## config.mk

```make
export PLATFORM = asap7
export DESIGN_NAME = vn_pipe
export DESIGN_NICKNAME = d
export VERILOG_FILES = /design/src/rtl/vn_pkg.sv /design/src/rtl/vn_adder_tree.sv /design/src/rtl/vn_pipe.sv
export SDC_FILE = /design/constraint.sdc
export NUM_CORES = 1
export LEC_CHECK = 0
export BUFFER_PORTS_ARGS = -buffer_cell BUFx2_ASAP7_75t_R
export CORE_ASPECT_RATIO = 1.25
export CORE_UTILIZATION = 30
export CORNER = BC
export DETAILED_ROUTE_END_ITERATION = 6
export HOLD_SLACK_MARGIN = 8.0
export PLACE_DENSITY = 0.46
export SYNTH_ARGS = -nofsm -noshare
export SYNTH_HDL_FRONTEND = slang
export SYNTH_SLANG_ARGS = --single-unit
```

## constraint.sdc

```tcl
# times in ps, capacitances in fF
create_clock -name i_clk -period 503 [get_ports i_clk]
set_clock_uncertainty 20 [all_clocks]
set_input_delay 50.3 -clock i_clk [delete_from_list [all_inputs] [get_ports i_clk]]
set_output_delay 50.3 -clock i_clk [all_outputs]
set_load 2 [all_outputs]
```

## src/rtl/vn_pkg.sv

```systemverilog
// vn_pkg: shared helpers for the variable-node pipeline (sizing, LLR format conversion, clipping)
package vn_pkg;
    function automatic int clog2(input int n);
        int r = 0;
        while ((1 << r) < n) r++;
        return r;
    endfunction
    function automatic int lvl_cnt(input int n, input int l);
        return (n + (1 << l) - 1) >> l;
    endfunction
    function automatic int pos_max(input int w);
        return (1 << (w - 1)) - 1;
    endfunction
    function automatic int neg_max(input int w);
        return -pos_max(w);
    endfunction
    // -0 has zero magnitude, so it falls out as 0 without a special case
    function automatic int sm2tc(input logic [31:0] sm, input int w);
        logic [31:0] s = sm >> (w - 1);
        int mag = int'(sm & 32'(pos_max(w)));
        return s[0] ? -mag : mag;
    endfunction
    function automatic logic [31:0] tc2sm(input int v, input int w);
        return v < 0 ? ((32'd1 << (w - 1)) | 32'(-v)) : 32'(v);
    endfunction
    function automatic int saturate(input int v, input int w);
        return v > pos_max(w) ? pos_max(w) : v < neg_max(w) ? neg_max(w) : v;
    endfunction
endpackage

```

## src/rtl/vn_adder_tree.sv

```systemverilog
// vn_adder_tree: pipelined binary adder tree, one level per register, odd operands carried through
module vn_adder_tree
    import vn_pkg::*;
#(
    parameter int N = 9,
    parameter int W = 6,
    localparam int STG = clog2(N),
    localparam int OW = W + STG
) (
    input  logic          i_clk,
    input  logic          i_rst_n,
    input  logic          i_valid,
    input  logic [N*W-1:0] i_ops,
    output logic          o_valid,
    output logic [OW-1:0] o_sum
);
    genvar l, j;
    logic [STG-1:0] vld_q;
    for (l = 0; l <= STG; l++) begin : g_lvl
        localparam int C = lvl_cnt(N, l);
        localparam int P = lvl_cnt(N, (l > 0) ? l - 1 : 0);
        for (j = 0; j < C; j++) begin : g_nd
            logic signed [OW-1:0] q;
            if (l == 0) begin : g_in
                assign q = {{STG{i_ops[j*W+W-1]}}, i_ops[j*W +: W]};
            end else if (2 * j + 1 < P) begin : g_add
                always_ff @(posedge i_clk)
                    q <= g_lvl[l-1].g_nd[2*j].q + g_lvl[l-1].g_nd[2*j+1].q;
            end else begin : g_pass
                always_ff @(posedge i_clk)
                    q <= g_lvl[l-1].g_nd[2*j].q;
            end
        end
    end
    always_ff @(posedge i_clk)
        if (!i_rst_n) vld_q <= '0;
        else vld_q <= {vld_q[STG-2:0], i_valid};
    assign o_valid = vld_q[STG-1];
    assign o_sum = g_lvl[STG].g_nd[0].q;
endmodule

```

## src/rtl/vn_pipe.sv

```systemverilog
// vn_pipe: fully pipelined LDPC variable node producing APP sum, hard decision and clipped v2c messages
module vn_pipe
    import vn_pkg::*;
#(
    parameter int MSG_WIDTH = 6,
    parameter int COL_NUM = 8,
    localparam int TREE_STG = clog2(COL_NUM + 1),
    localparam int SUM_W = MSG_WIDTH + TREE_STG
) (
    input  logic                         i_clk,
    input  logic                         i_rst_n,
    input  logic                         i_valid,
    input  logic                         i_init,
    input  logic [COL_NUM-1:0]           i_col_mask,
    input  logic [MSG_WIDTH-1:0]         i_llr,
    input  logic [MSG_WIDTH*COL_NUM-1:0] i_c2v_bus,
    output logic                         o_valid,
    output logic [SUM_W-1:0]             o_app,
    output logic                         o_app_sign,
    output logic [MSG_WIDTH*COL_NUM-1:0] o_v2c_bus,
    output logic                         o_sat
);
    logic [COL_NUM-1:0][MSG_WIDTH-1:0] c2v_d, c2v_q, v2c_d, v2c_q;
    logic [TREE_STG-1:0][COL_NUM-1:0][MSG_WIDTH-1:0] c2v_dl_q;
    logic [TREE_STG-1:0][COL_NUM-1:0] mask_dl_q;
    logic [MSG_WIDTH-1:0] llr_q;
    logic [COL_NUM-1:0] mask_q;
    logic vld_q, tree_vld, out_vld_q, sat_d, sat_q;
    logic signed [SUM_W-1:0] sum, app_q;
    logic signed [SUM_W:0] diff [COL_NUM];

    always_comb
        for (int i = 0; i < COL_NUM; i++)
            c2v_d[i] = (i_init || !i_col_mask[i]) ? '0
                     : MSG_WIDTH'(sm2tc(32'(i_c2v_bus[i*MSG_WIDTH +: MSG_WIDTH]), MSG_WIDTH));

    // data path is free-running; only the valid bits need a reset
    always_ff @(posedge i_clk) begin
        llr_q <= i_llr;
        c2v_q <= c2v_d;
        mask_q <= i_col_mask;
        c2v_dl_q <= {c2v_dl_q[TREE_STG-2:0], c2v_q};
        mask_dl_q <= {mask_dl_q[TREE_STG-2:0], mask_q};
    end

    always_ff @(posedge i_clk)
        if (!i_rst_n) vld_q <= 1'b0;
        else vld_q <= i_valid;

    vn_adder_tree #(.N(COL_NUM + 1), .W(MSG_WIDTH)) u_tree (
        .i_clk   (i_clk),
        .i_rst_n (i_rst_n),
        .i_valid (vld_q),
        .i_ops   ({c2v_q, llr_q}),
        .o_valid (tree_vld),
        .o_sum   (sum)
    );

    always_comb begin
        v2c_d = '0;
        sat_d = 1'b0;
        for (int i = 0; i < COL_NUM; i++) begin
            diff[i] = (SUM_W+1)'(sum) - (SUM_W+1)'(signed'(c2v_dl_q[TREE_STG-1][i]));
            if (mask_dl_q[TREE_STG-1][i]) begin
                v2c_d[i] = MSG_WIDTH'(tc2sm(saturate(int'(diff[i]), MSG_WIDTH), MSG_WIDTH));
                sat_d = sat_d | (int'(diff[i]) != saturate(int'(diff[i]), MSG_WIDTH));
            end
        end
    end

    always_ff @(posedge i_clk)
        if (!i_rst_n) begin
            out_vld_q <= 1'b0;
            app_q <= '0;
            v2c_q <= '0;
            sat_q <= 1'b0;
        end else begin
            out_vld_q <= tree_vld;
            if (tree_vld) begin
                app_q <= sum;
                v2c_q <= v2c_d;
                sat_q <= sat_d;
            end
        end

    assign o_valid = out_vld_q;
    assign o_app = app_q;
    assign o_app_sign = app_q[SUM_W-1];
    assign o_v2c_bus = v2c_q;
    assign o_sat = sat_q;
endmodule

```

# Yosys cells after proc, flatten, opt, wreduce, memory -nomap -nowiden
# Cells that the tools add are included.
dict set report totals {
  output_inout_bits 61
  inputBits 66
  word_cells 229
  ff_bits 449
}
dict set report op_classes {
  addsub 32
  n_lt_le_gt_ge 24
  bitwise 15
  n_eq_ne 8
  mux 48
  n_reduce_logical 24
}
# operator n
set op_table {}
lappend op_table {{32-bit two-way mux} 16}
lappend op_table {{32-bit by 1-bit < comparator with 1-bit output (second input constant)} 8}
lappend op_table {{11-bit by 32-bit inequality test with 1-bit output} 8}
lappend op_table {{6-bit two-way mux} 16}
lappend op_table {{11-bit by 6-bit > comparator with 1-bit output (second input constant)} 8}
lappend op_table {{11-bit by 6-bit < comparator with 1-bit output (second input constant)} 8}
lappend op_table {{10-bit by 6-bit subtractor with 11-bit output} 8}
lappend op_table {{5-bit negation with 6-bit output} 8}
lappend op_table {{5-bit two-way mux} 8}
lappend op_table {{5-bit negation} 8}
lappend op_table {{10-bit adder} 3}
lappend op_table {{6-bit by 6-bit adder with 7-bit output} 4}
lappend op_table {{2-bit OR reduction} 8}
lappend op_table {{10-bit by 6-bit adder with 10-bit output} 1}
lappend op_table {{1-bit zero test} 8}
lappend op_table {{1-bit logical OR} 8}
lappend op_table {{1-bit two-way mux} 8}
lappend op_table {{1-bit inverter} 8}
lappend op_table {{1-bit OR} 7}

# Depth between registers and ports, before layout
# Gate-level depths: netlist (run 1).
dict set report logic_depth {
  depth_word 20
  mapped_depth 17
  mapped_depth_nobuf 14
}

# Cells and area by module
# Synthesis (run 1) repeated with hierarchy kept, for this count alone.
dict set report hier_totals {
  hier_cells 1973
  area_unflattened_um2 273.929
}
# module area_per_inst_um2 seq_area_each_um2 n_inst cells_per_inst
set by_module_without_submodules {}
lappend by_module_without_submodules {vn_pipe 221.193 101.185 1 1630}
lappend by_module_without_submodules {vn_adder_tree 52.736 24.786 1 343}

# Worst setup path after synthesis (run 1)
# No wires, ideal clock.
dict set report synth_path {
  kind {reg2reg}
  startpoint {register u_tree.g_lvl[4].g_nd[0].q[1] (netlist: u_tree.o_sum[1])}
  endpoint {register v2c_q (netlist bit o_v2c_bus[13])}
  setup_slack_ps 69.3
  path_buffers 0
  synth_period_minus_slack_ps 433.7
  setup_ps 15.4
  arrival_ps 398.3
  required_ps 467.6
  stages_incl_launch_ff 13
  path_cell_list {DFFHQNx1 > INVx1 > OA31x2 > OA211x2 > OR4x2 > OA21x2 > OAI21x1 > FAx1 > AND4x1 > AO21x1 > OA21x2 > XOR2x2 > AO32x1}
}
dict set report synth_between {
  elab_chain_len 7
  elab_cells_between_ends 9
  cone_classes {2 x add/sub; 3 x order compare; 4 x mux}
}
# element line_no
set synth_lines {}
lappend synth_lines {{from (decl)} vn_adder_tree.sv:23} ;# logic signed [OW-1:0] q;
lappend synth_lines {{from (signal assigned)} vn_adder_tree.sv:28} ;# q <= g_lvl[l-1].g_nd[2*j].q + g_lvl[l-1].g_nd[2*j+1].q;
lappend synth_lines {{10-bit by 6-bit subtractor with 11-bit output *} vn_pipe.sv:63} ;# diff[i] = (SUM_W+1)'(sum) - (SUM_W+1)'(signed'(c2v_dl_q[TREE_STG-1][i]));
lappend synth_lines {{11-bit by 6-bit < comparator with 1-bit output} vn_pkg.sv:27} ;# return v > pos_max(w) ? pos_max(w) : v < neg_max(w) ? neg_max(w) : v;
lappend synth_lines {{32-bit two-way mux} vn_pkg.sv:27}
lappend synth_lines {{32-bit two-way mux *} vn_pkg.sv:27}
lappend synth_lines {{32-bit by 1-bit < comparator with 1-bit output or 5-bit negation (tied branches)} vn_pkg.sv:24} ;# return v < 0 ? ((32'd1 << (w - 1)) | 32'(-v)) : 32'(v);
lappend synth_lines {{6-bit two-way mux *} vn_pkg.sv:24}
lappend synth_lines {{6-bit two-way mux *} vn_pipe.sv:64} ;# if (mask_dl_q[TREE_STG-1][i]) begin
lappend synth_lines {{to (signal assigned)} vn_pipe.sv:81} ;# v2c_q <= v2c_d;
lappend synth_lines {{to (decl)} vn_pipe.sv:23} ;# logic [COL_NUM-1:0][MSG_WIDTH-1:0] c2v_d, c2v_q, v2c_d, v2c_q;
# Mark *: on every way between the ends. The rest lies on a longest branch, timed or not.
# A chain may end at the register's enable or synchronous reset.

# Final worst setup path (run 1)
dict set report layout_path {
  startpoint {register u_tree.g_lvl[4].g_nd[0].q[3] (netlist: u_tree.o_sum[3])}
  endpoint {register sat_q (netlist: o_sat)}
}
dict set report layout_between {
  elab_chain_len 20
  elab_cells_between_ends 63
  cone_classes {8 x add/sub; 16 x order compare; 8 x eq/ne; 24 x mux; 7 x bitwise}
}
# element line_no
set layout_lines {}
lappend layout_lines {{10-bit by 6-bit subtractor with 11-bit output} vn_pipe.sv:63}
lappend layout_lines {{11-bit by 6-bit < comparator with 1-bit output} vn_pkg.sv:27}
lappend layout_lines {{32-bit two-way mux (2 in series)} vn_pkg.sv:27}
lappend layout_lines {{11-bit by 32-bit inequality test with 1-bit output} vn_pipe.sv:66} ;# sat_d = sat_d | (int'(diff[i]) != saturate(int'(diff[i]), MSG_WIDTH));
lappend layout_lines {{1-bit two-way mux} vn_pipe.sv:64}
lappend layout_lines {{1-bit OR} vn_pipe.sv:66}
lappend layout_lines {{1-bit two-way mux} vn_pipe.sv:64}
lappend layout_lines {{1-bit OR} vn_pipe.sv:66}
lappend layout_lines {{[... 3 more ...]} n/a}
lappend layout_lines {{1-bit OR} vn_pipe.sv:66}
lappend layout_lines {{1-bit two-way mux} vn_pipe.sv:64}
lappend layout_lines {{1-bit OR} vn_pipe.sv:66}
lappend layout_lines {{1-bit two-way mux} vn_pipe.sv:64}
lappend layout_lines {{1-bit OR} vn_pipe.sv:66}
lappend layout_lines {{1-bit two-way mux} vn_pipe.sv:64}
lappend layout_lines {{1-bit OR} vn_pipe.sv:66}
lappend layout_lines {{1-bit two-way mux *} vn_pipe.sv:64}
lappend layout_lines {{to (signal assigned)} vn_pipe.sv:82} ;# sat_q <= sat_d;
lappend layout_lines {{to (decl)} vn_pipe.sv:28} ;# logic vld_q, tree_vld, out_vld_q, sat_d, sat_q;
# Marked as above.

==> results.md, run 1 <==
* Status: finished clean
* R2R cell count at 12
* Avg Inst Size Synth at 0.136 um2
* Top post-synthesis cells by area: DFFHQNx1, XNOR2x2, INVx1, FAx1, NAND2x1
* Least-Margin Pin Slew at 171 ps
* Fraction of layout cells with a size suffix above 1 at 0.402
* Ant. Diodes at 0
* Critical Path RT at 546 ps
* Vias per cell at 6.02
* CP endpoint: o_sat$_SDFFE_PN0P_
* First-pass GRT wire length at 8.36 mm
* CTS max path bufs at 3
* Most frequent cell after synthesis: INVx1
* # hold bufs at CTS at 322
* Register area at 121 um2
* Site Rows at 125
* Crit-path max FO at 14
* Cell Area, Placed at 292 um2
* Width of the die at 29.2 um
* NumNets Final at 2584
* Leakage power at 208 nW
* Routed vias at 16800
* Setup Viol. Count Final at 0
* Final slew viol count at 0
* Synth cell count leaders: INVx1, DFFHQNx1, XNOR2x2, NAND2x1, AND2x2
* F_max at 2220 MHz
* Post-route cell area at 326 um2
* Clk Latency, worst-skew pair at 74 ps
* TritonCTS clock tree: done
* Hold Vio Cnt, Final at 0
* CTS Buf Count at 22
* Post-cts gate resize count at 0
* Syn Inst Count at 2031
* Total wire length at 5.34 mm
* Full die area at 1050 um2
* Layout Cells excl Fill at 2792
* # clock sinks at 415
* Die height at 36.0 um
* M4 Routed Length at 233 um
* DP HPWL at 4.13 mm
* RSZ-0062 raised after global routing: false
* Primary FF master, synth: DFFHQNx1
* Largest net degree at the start of global routing at 41
* End of the worst register-to-register path: o_sat$_SDFFE_PN0P_
* Max H-tree Level at 1
* Data arrival time of the critical path at 493 ps
* Sequential area share after synthesis at 0.437
* GPL Wtd Cong at 0.569
* Max_cap viols at 0
* Layout Utilization at 0.356
* DRC at 0
* Initial Utilization at 0.302
* Area leader, netlist: DFFHQNx1
* Power per standard cell area at 14100 nW/um2
* Setup bufs post-CTS at 0
* Register bit total from synthesis at 415
* Worst R2R Start: u_tree.o_sum[3]$_DFF_P_
* Synth cell types at 48
* Net count of the mapped netlist at 2152
* Vias in the first global route at 16400
* Area fraction of the dominant cell type after synthesis at 0.437
* Yosys Warn Count at 1
* Tot GR Track Use at 0.0605
* M2 Wirelength at 2.29 mm
* Ys async rst share at 0
* Total congestion overflow at 0
* DP Cell Count at 2428
* Rel. slew slack at 0.465
* CTS Root Cell: BUFx8
* Routed Antenna Nets at 0
* Fillers at 4309
* Area of the multi-input gates at 130 um2
* Core area at 915 um2
* Clock slew at reported path FFs at 15 ps
* Crit start category: register
* Crit. Startpoint: u_tree.o_sum[3]$_DFF_P_
* DR pass1 iterations at 4
* Final Total Pwr at 4.60 mW
* WL per Instance at 1.91 um
* Hold crit path type: reg -> reg
* Port buffer count at 126
* Io pins at 127
* Worst R2R Setup Slack at 53 ps
* Post-Syn Area at 277 um2
* Length of routed M3 wiring at 2.70 mm
* CP Class: reg -> reg
* Area grow syn2layout at 17.8%
* CP endpoint kind: register
* Fin Setup TNS at 0 ps
* Final period util at 0.895
* Maximum vdd ir drop at 0.00578 V
* Iteration-0 DRC Markers at 365
* Crit path time final at 450 ps
kinds of logic (layout without fill, tap and decap cells):
logic type,after synthesis,count (layout),synth area share
AND/OR/NAND/NOR,486,486,0.160
buffers and inverters,531,979,0.0937
AO/OA/AOI/OAI,331,331,0.148
flip-flops,415,415,0.437
adder cells (fa/ha/maj),87,87,0.0557
XOR/XNOR,181,181,0.105
sequential cells by signal, summed over array words and instances, names as in the netlist:
name                 cells
c2v_dl_q               174
u_tree.g_lvl.g_nd.q     72
c2v_q                   48
o_v2c_bus               48
mask_dl_q               32
o_app                   10
u_tree.o_sum            10
mask_q                   8
llr_q                    6
u_tree.vld_q             4
o_sat                    1
o_valid                  1
vld_q                    1
per-layer routing:
metal	GRT usage	part of all wire	vias up
M7	0	0	-
M3	0.131	0.51	519
M5	0.0106	0.022	0
M4	0.00877	0.044	100
M2	0.141	0.43	9004
M6	0	0	0
M1	-	-	7171
critical path, stage by stage (launching register included):
cell	delay (ps)
DFFHQNx1	46
INVx1	37
NAND2x1	37
MAJx2	24
NAND2x1	12
OA21x2	19
OA21x2	18
FAx1	78
OR4x1	29
OR3x1	40
OA221x2	40
AOI221x1	19
AOI221x1	17
report_power, final:
part / internal, mW / switching [mW] / leakage [nW]
clock: 0.484 / 0.457 / 9.28
combinational: 1.08 / 1.10 / 132
sequential: 1.39 / 0.0820 / 66.6
final cells by class:
class	count	area share
timing repair buffer	476	0.108
inverter	463	0.0623
tap	313	0.0280
clock buffer	30	0.0253
multi-input combinational	1085	0.398
clock inverter	10	0.00707
sequential	415	0.371
layout by cell type (no fill, tap or decap), types with 21 or more instances in the layout:
master	instances
INVx1	459
BUFx2	452
DFFHQNx1	414
XNOR2x2	127
NAND2x1	107
AND2x2	80
OR3x1	72
OA21x2	68
NOR2x1	65
AO21x1	64
FAx1	55
AND3x1	51
XOR2x2	48
OR2x2	46
OA211x2	42
MAJx2	32
OAI21x1	28
BUFx3	25
AO32x1	23
AND4x1	21
how the worst min path moves through the flow:
stage / start / end / slack (ps) / depth (start not counted)
finish: c2v_dl_q[54]$_DFF_P_ / c2v_dl_q[102]$_DFF_P_ / 7 / 1
global route: mask_dl_q[9]$_DFF_P_ / mask_dl_q[17]$_DFF_P_ / 8 / 1
CTS: c2v_dl_q[34]$_DFF_P_ / c2v_dl_q[82]$_DFF_P_ / 8 / 1
detailed placement: c2v_dl_q[58]$_DFF_P_ / c2v_dl_q[106]$_DFF_P_ / 8 / 1
floorplan: c2v_dl_q[52]$_DFF_P_ / c2v_dl_q[100]$_DFF_P_ / 8 / 1
global placement: c2v_dl_q[108]$_DFF_P_ / c2v_dl_q[156]$_DFF_P_ / 8 / 1
through the flow:
step,setup slack (ps),hold WS [ps]
after floorplan,69.3,8.16
after global placement,55.0,8.39
after detailed placement,51.1,8.38
after CTS,50.0,8.06
after global routing,32.8,8.15
final,52.6,7.10
Power figures use the tool's default switching activity.
==> run 2, diff against run 1 <==
==> constraint.sdc (replaced) <==
# times in ps, capacitances in fF
create_clock -name i_clk -period 503 [get_ports i_clk]
set_clock_uncertainty 20 [all_clocks]
set_input_delay 125.75 -clock i_clk [delete_from_list [all_inputs] [get_ports i_clk]]
set_output_delay 125.75 -clock i_clk [all_outputs]
set_load 2 [all_outputs]
==> run 2 against run 1 <==
Sequential share of layout area up 2.3 points; register-to-register slack better by 2 ps; combinational power down 2%; worst hold slack worse by 1.4 ps; sequential cell count unchanged; worst setup slack better by 2.2 ps; first-iteration DRC count up 6.6%; power down 1.3%; cell count down 9.2%; clock-buffer cell count up 2; global-route usage down 0.17 points.
==> results.md, run 2 (same netlist as run 1, synthesis figures left out) <==
* F_max at 2230 MHz
* TritonCTS clock tree: done
* Length of routed M3 wiring at 2.60 mm
* Site Rows at 125
* Final slew viol count at 0
* Reg with most FFs: c2v_dl_q
* Hold Vio Cnt, Final at 0
* CTS max path bufs at 3
* R2R cell count at 12
* Least-Margin Pin Slew at 128 ps
* Most frequent cells in the layout: INVx1, DFFHQNx1, BUFx2
* Total congestion overflow at 0
* Width of the die at 29.2 um
* Power per standard cell area at 14800 nW/um2
* Clock slew at reported path FFs at 15 ps
* Crit path time final at 448 ps
* DP HPWL at 4.14 mm
* CP Class: reg -> reg
* Critical Path RT at 547 ps
* Tot GR Track Use at 0.0588
* Total wire length at 5.24 mm
* Rel. slew slack at 0.599
* Max_cap viols at 0
* Hold crit path type: reg -> reg
* DP Cell Count at 2429
* CTS Root Cell: BUFx8
* Crit-path cells: INVx1 > NAND2x1 > MAJx2 > NAND2x1 > OA21x2 > OA21x2 > FAx1 > OR4x1 > OR3x1 > OA221x2 > AOI221x1 > AOI221x1
* Largest stage delay, worst path at 77 ps
* Port buffer count at 126
* Maximum vdd ir drop at 0.00641 V
* Leakage power at 195 nW
* Area grow syn2layout at 11.0%
* Crit-path max FO at 14
* Full die area at 1050 um2
* Post-route cell area at 307 um2
* M2 Wirelength at 2.23 mm
* First-pass GRT wire length at 8.03 mm
* Setup Viol. Count Final at 0
* M4 Routed Length at 292 um
* GPL Wtd Cong at 0.572
* Setup bufs post-CTS at 0
* Fillers at 4236
* CTS Buf Count at 22
* # clock sinks at 415
* Vias per cell at 6.20
* Most common cell after layout, fill and taps aside: INVx1
* Largest net degree at the start of global routing at 41
* Largest regs: c2v_dl_q: 174 flops, u_tree.g_lvl.g_nd.q: 72 flops
* Status: finished clean
* Fin Setup TNS at 0 ps
* Clk Latency, worst-skew pair at 74 ps
* CP endpoint kind: register
* Core area at 915 um2
* Initial Utilization at 0.302
* Die height at 36.0 um
* NumNets Final at 2327
* Routed Antenna Nets at 0
* Max FFs per register at 174
* Fraction of layout cells with a size suffix above 1 at 0.333
* RSZ-0062 raised after global routing: false
* Ant. Diodes at 0
* Vias in the first global route at 15100
* Max H-tree Level at 1
* DRC at 0
* Hold path depth at 1
* Io pins at 127
* Routed vias at 15700
* Slowest cell on crit path: FAx1
* WL per Instance at 2.07 um
* Iteration-0 DRC Markers at 389
* Layout Cells excl Fill at 2535
* Cell Area, Placed at 292 um2
* Crit start category: register
* Data arrival time of the critical path at 492 ps
* Final period util at 0.891
* DR pass1 iterations at 4
[run 2: cell types whose count changed in the layout (fill, tap and decap cells not counted), moves of 2 or more]
| cell | previous run | this run |
|---|---|---|
| BUFx12 | 5 | 0 |
| BUFx2 | 452 | 196 |
| BUFx24 | 0 | 2 |
| BUFx4f | 0 | 3 |
| CKINVDCx5p33 | 0 | 2 |
| INVx6 | 3 | 0 |
[run 2: final timing paths]
check | slack [ps] | to | start
setup / recovery | 55 | o_sat$_SDFFE_PN0P_ | u_tree.o_sum[3]$_DFF_P_
setup reg to reg | 55 | o_sat$_SDFFE_PN0P_ | u_tree.o_sum[3]$_DFF_P_
hold / removal | 6 | u_tree.g_lvl[3].g_nd[1].q[4]$_DFF_P_ | u_tree.g_lvl[2].g_nd[2].q[4]$_DFF_P_
hold reg to reg | 6 | u_tree.g_lvl[3].g_nd[1].q[4]$_DFF_P_ | u_tree.g_lvl[2].g_nd[2].q[4]$_DFF_P_
[run 2: worst max-delay path, delay by kind of cell (launching register included)]
kind            cells  cell delay [ps]
simple gates        4              118
compound gates      5              111
flops               1               46
buf+inv             1               38
fa+ha+maj           2              102
[run 2: timing repair]
item / in CTS / in global routing
resized for setup: 0 / 0
hold endpoints to repair: 51 / 15
hold buffers: 51 / 15
[run 2: where the power goes]
group,internal (mW),switching (mW)
Sequential,1.39,0.0817
Clock,0.484,0.447
Combinational,1.04,1.09
Total,2.92,1.62
[run 2: per-stage QoR]
step	setup WS, ps	util	power [mW]	hold slack [ps]
finish	54.9	0.336	4.54	5.68
global route	36.5	0.336	4.69	8.04
CTS	53.9	0.334	4.57	8.00
detailed placement	51.5	0.319	3.65	8.38
global placement	54.6	0.319	3.64	8.42
floorplan	69.3	-	3.42	8.16
[run 2: area by class of cell]
class | instances | area (um2) | share of cell area
Multi-Input combinational cell | 1085 | 130 | 0.423
Clock inverter | 8 | 1.94 | 0.00632
Tap cell | 313 | 9.13 | 0.0297
Inverter | 463 | 20.3 | 0.0661
Timing Repair Buffer | 219 | 16.4 | 0.0535
Clock buffer | 32 | 8.46 | 0.0275
Sequential cell | 415 | 121 | 0.394
[run 2: layer usage]
| metal | vias up | global-route usage | share of wire |
|---|---|---|---|
| M1 | 6655 | - | - |
| M2 | 8451 | 0.139 | 0.43 |
| M3 | 520 | 0.124 | 0.50 |
| M4 | 86 | 0.0107 | 0.056 |
| M5 | 0 | 0.0104 | 0.021 |
| M6 | 0 | 0 | 0 |
| M7 | - | 0 | 0 |
==> run 3, diff against run 2 <==
BUFFER_PORTS_ARGS = unset   (was -buffer_cell BUFx2_ASAP7_75t_R)
DONT_BUFFER_PORTS = 1   (was unset)
PLACE_DENSITY = 0.45   (was 0.46)
==> run 3 against run 2 <==
Register-to-register slack better by 4 ps; critical path depth up 2; cell count down 5.1%; wire length up 1.1%; critical path type unchanged; via count down 1.4%; utilization down 1.0 points; final area down 3.1%; clock power down 2%; die area unchanged; combinational power about the same; sequential cell count unchanged.
==> results.md, run 3 (same netlist as run 1, synthesis figures left out) <==
* Status: finished clean
* Max H-tree Level at 1
* Vias in the first global route at 14700
* Post-route cell area at 298 um2
* Routed vias at 15500
* Final slew viol count at 0
* Reg with most FFs: c2v_dl_q
* Most frequent cells in the layout: INVx1, DFFHQNx1, XNOR2x2
* Fraction of layout cells with a size suffix above 1 at 0.292
* Setup Viol. Count Final at 0
* # clock sinks at 415
* Most common cell after layout, fill and taps aside: INVx1
* Die height at 36.0 um
* DP HPWL at 4.20 mm
* Width of the die at 29.2 um
* Hold path depth at 1
* Largest stage delay, worst path at 60 ps
* Largest regs: c2v_dl_q: 174 flops, u_tree.g_lvl.g_nd.q: 72 flops
* Io pins at 127
* Final period util at 0.883
* Max FFs per register at 174
* Stages on worst setup path at 14
* Vias per cell at 6.44
* Fillers at 4113
* CP endpoint kind: register
* CP Class: reg -> reg
* Crit path buf inv count at 2
* M4 Routed Length at 321 um
* Crit path max-delay family: compound AO/OA/AOI/OAI gates
* RSZ-0062 raised after global routing: false
* Least-Margin Pin Slew at 172 ps
* Port buffer count at 0
* Hold Vio Cnt, Final at 0
* Slowest cell on crit path: FAx1
* Clock slew at reported path FFs at 18 ps
* R2R cell count at 14
* Initial Utilization at 0.302
* CTS max path bufs at 3
* Most used cell, CP: AO221x1
* Max_cap viols at 0
* Critical Path RT at 549 ps
* Maximum vdd ir drop at 0.00626 V
* Rel. slew slack at 0.462
* Setup bufs post-CTS at 0
* Iteration-0 DRC Markers at 343
* DR pass1 iterations at 4
* Data arrival time of the critical path at 490 ps
* Crit-path cells: INVx1 > BUFx3 > AO221x1 > AO221x1 > NAND2x1 > AOI21x1 > OAI22x1 > FAx1 > OA31x2 > AND5x1 > OR2x2 > AO22x1 > XNOR2x2 > AO32x1
* Leakage power at 188 nW
* M2 Wirelength at 2.28 mm
* TritonCTS clock tree: done
* Total congestion overflow at 0
* Crit start category: register
* Clk Latency, worst-skew pair at 74 ps
* Hold crit path type: reg -> reg
* Full die area at 1050 um2
* DRC at 0
* Total wire length at 5.29 mm
* Crit-path max FO at 11
* CTS Buf Count at 22
* WL per Instance at 2.20 um
* Length of routed M3 wiring at 2.58 mm
* Site Rows at 125
* Power per standard cell area at 15100 nW/um2
* Cell Area, Placed at 282 um2
* Fin Setup TNS at 0 ps
* GPL Wtd Cong at 0.558
* Ant. Diodes at 0
* F_max at 2250 MHz
* Area grow syn2layout at 7.52%
* Routed Antenna Nets at 0
* Crit path time final at 444 ps
* Tot GR Track Use at 0.0595
* NumNets Final at 2197
* CTS Root Cell: BUFx8
* Largest net degree at the start of global routing at 42
* Core area at 915 um2
* First-pass GRT wire length at 8.07 mm
## run 3: changes by cell type in the layout (fill, tap and decap cells not counted), sizes merged
cell / delta
BUF: -134
INV: +4
## run 3: final cells by class
class,instances,area (um2),share of cell area
tap,313,9.13,0.0307
timing repair buffer,89,7.10,0.0239
inverter,463,20.3,0.0683
sequential,415,121,0.407
clock buffer,28,7.83,0.0263
multi-input combinational,1085,130,0.436
clock inverter,12,2.35,0.00789
## run 3: timing repair
item                                    4_1_cts  5_1_grt
endpoints found under the hold margin        56       11
hold buffers                                 56       11
resized for setup                             0        0
endpoints found under the setup margin        0        0
## run 3: metal layers
metal	vias up	part of all wire	GRT usage
M7	-	0	0
M6	0	0	0
M5	0	0.021	0.0102
M4	90	0.061	0.0120
M3	580	0.49	0.124
M2	8432	0.43	0.142
M1	6394	-	-
## run 3: worst paths after layout
path	from	slack [ps]	end
hold / removal	c2v_dl_q[97]$_DFF_P_	6	c2v_dl_q[145]$_DFF_P_
setup reg to reg	u_tree.o_sum[3]$_DFF_P_	59	o_v2c_bus[10]$_SDFFE_PN0P_
hold reg to reg	c2v_dl_q[97]$_DFF_P_	6	c2v_dl_q[145]$_DFF_P_
setup / recovery	u_tree.o_sum[3]$_DFF_P_	59	o_v2c_bus[10]$_SDFFE_PN0P_
## run 3: worst reg2reg max path, stage delays in order, from the launching register on
cell      delay [ps]
DFFHQNx1          42
INVx1             31
BUFx3             32
AO221x1           25
AO221x1           31
NAND2x1           20
AOI21x1           11
OAI22x1           14
FAx1              60
OA31x2            27
AND5x1            41
OR2x2             22
AO22x1            19
XNOR2x2           25
AO32x1            21
## run 3: per-stage QoR
stage	total power, mW	hold WS, ps	std cells	setup slack (ps)	util
floorplan	3.42	8.16	2031	69.3	-
global placement	3.62	8.39	2298	62.9	0.309
detailed placement	3.63	8.38	2298	56.4	0.309
CTS	4.54	8.06	2394	60.0	0.324
global route	4.66	8.03	2405	36.4	0.325
finish	4.51	5.75	2405	58.9	0.325
## run 3: power by group
part           internal, mW  switching [mW]
combinational          1.03            1.08
sequential             1.39          0.0816
clock                 0.460           0.456
total                  2.89            1.62
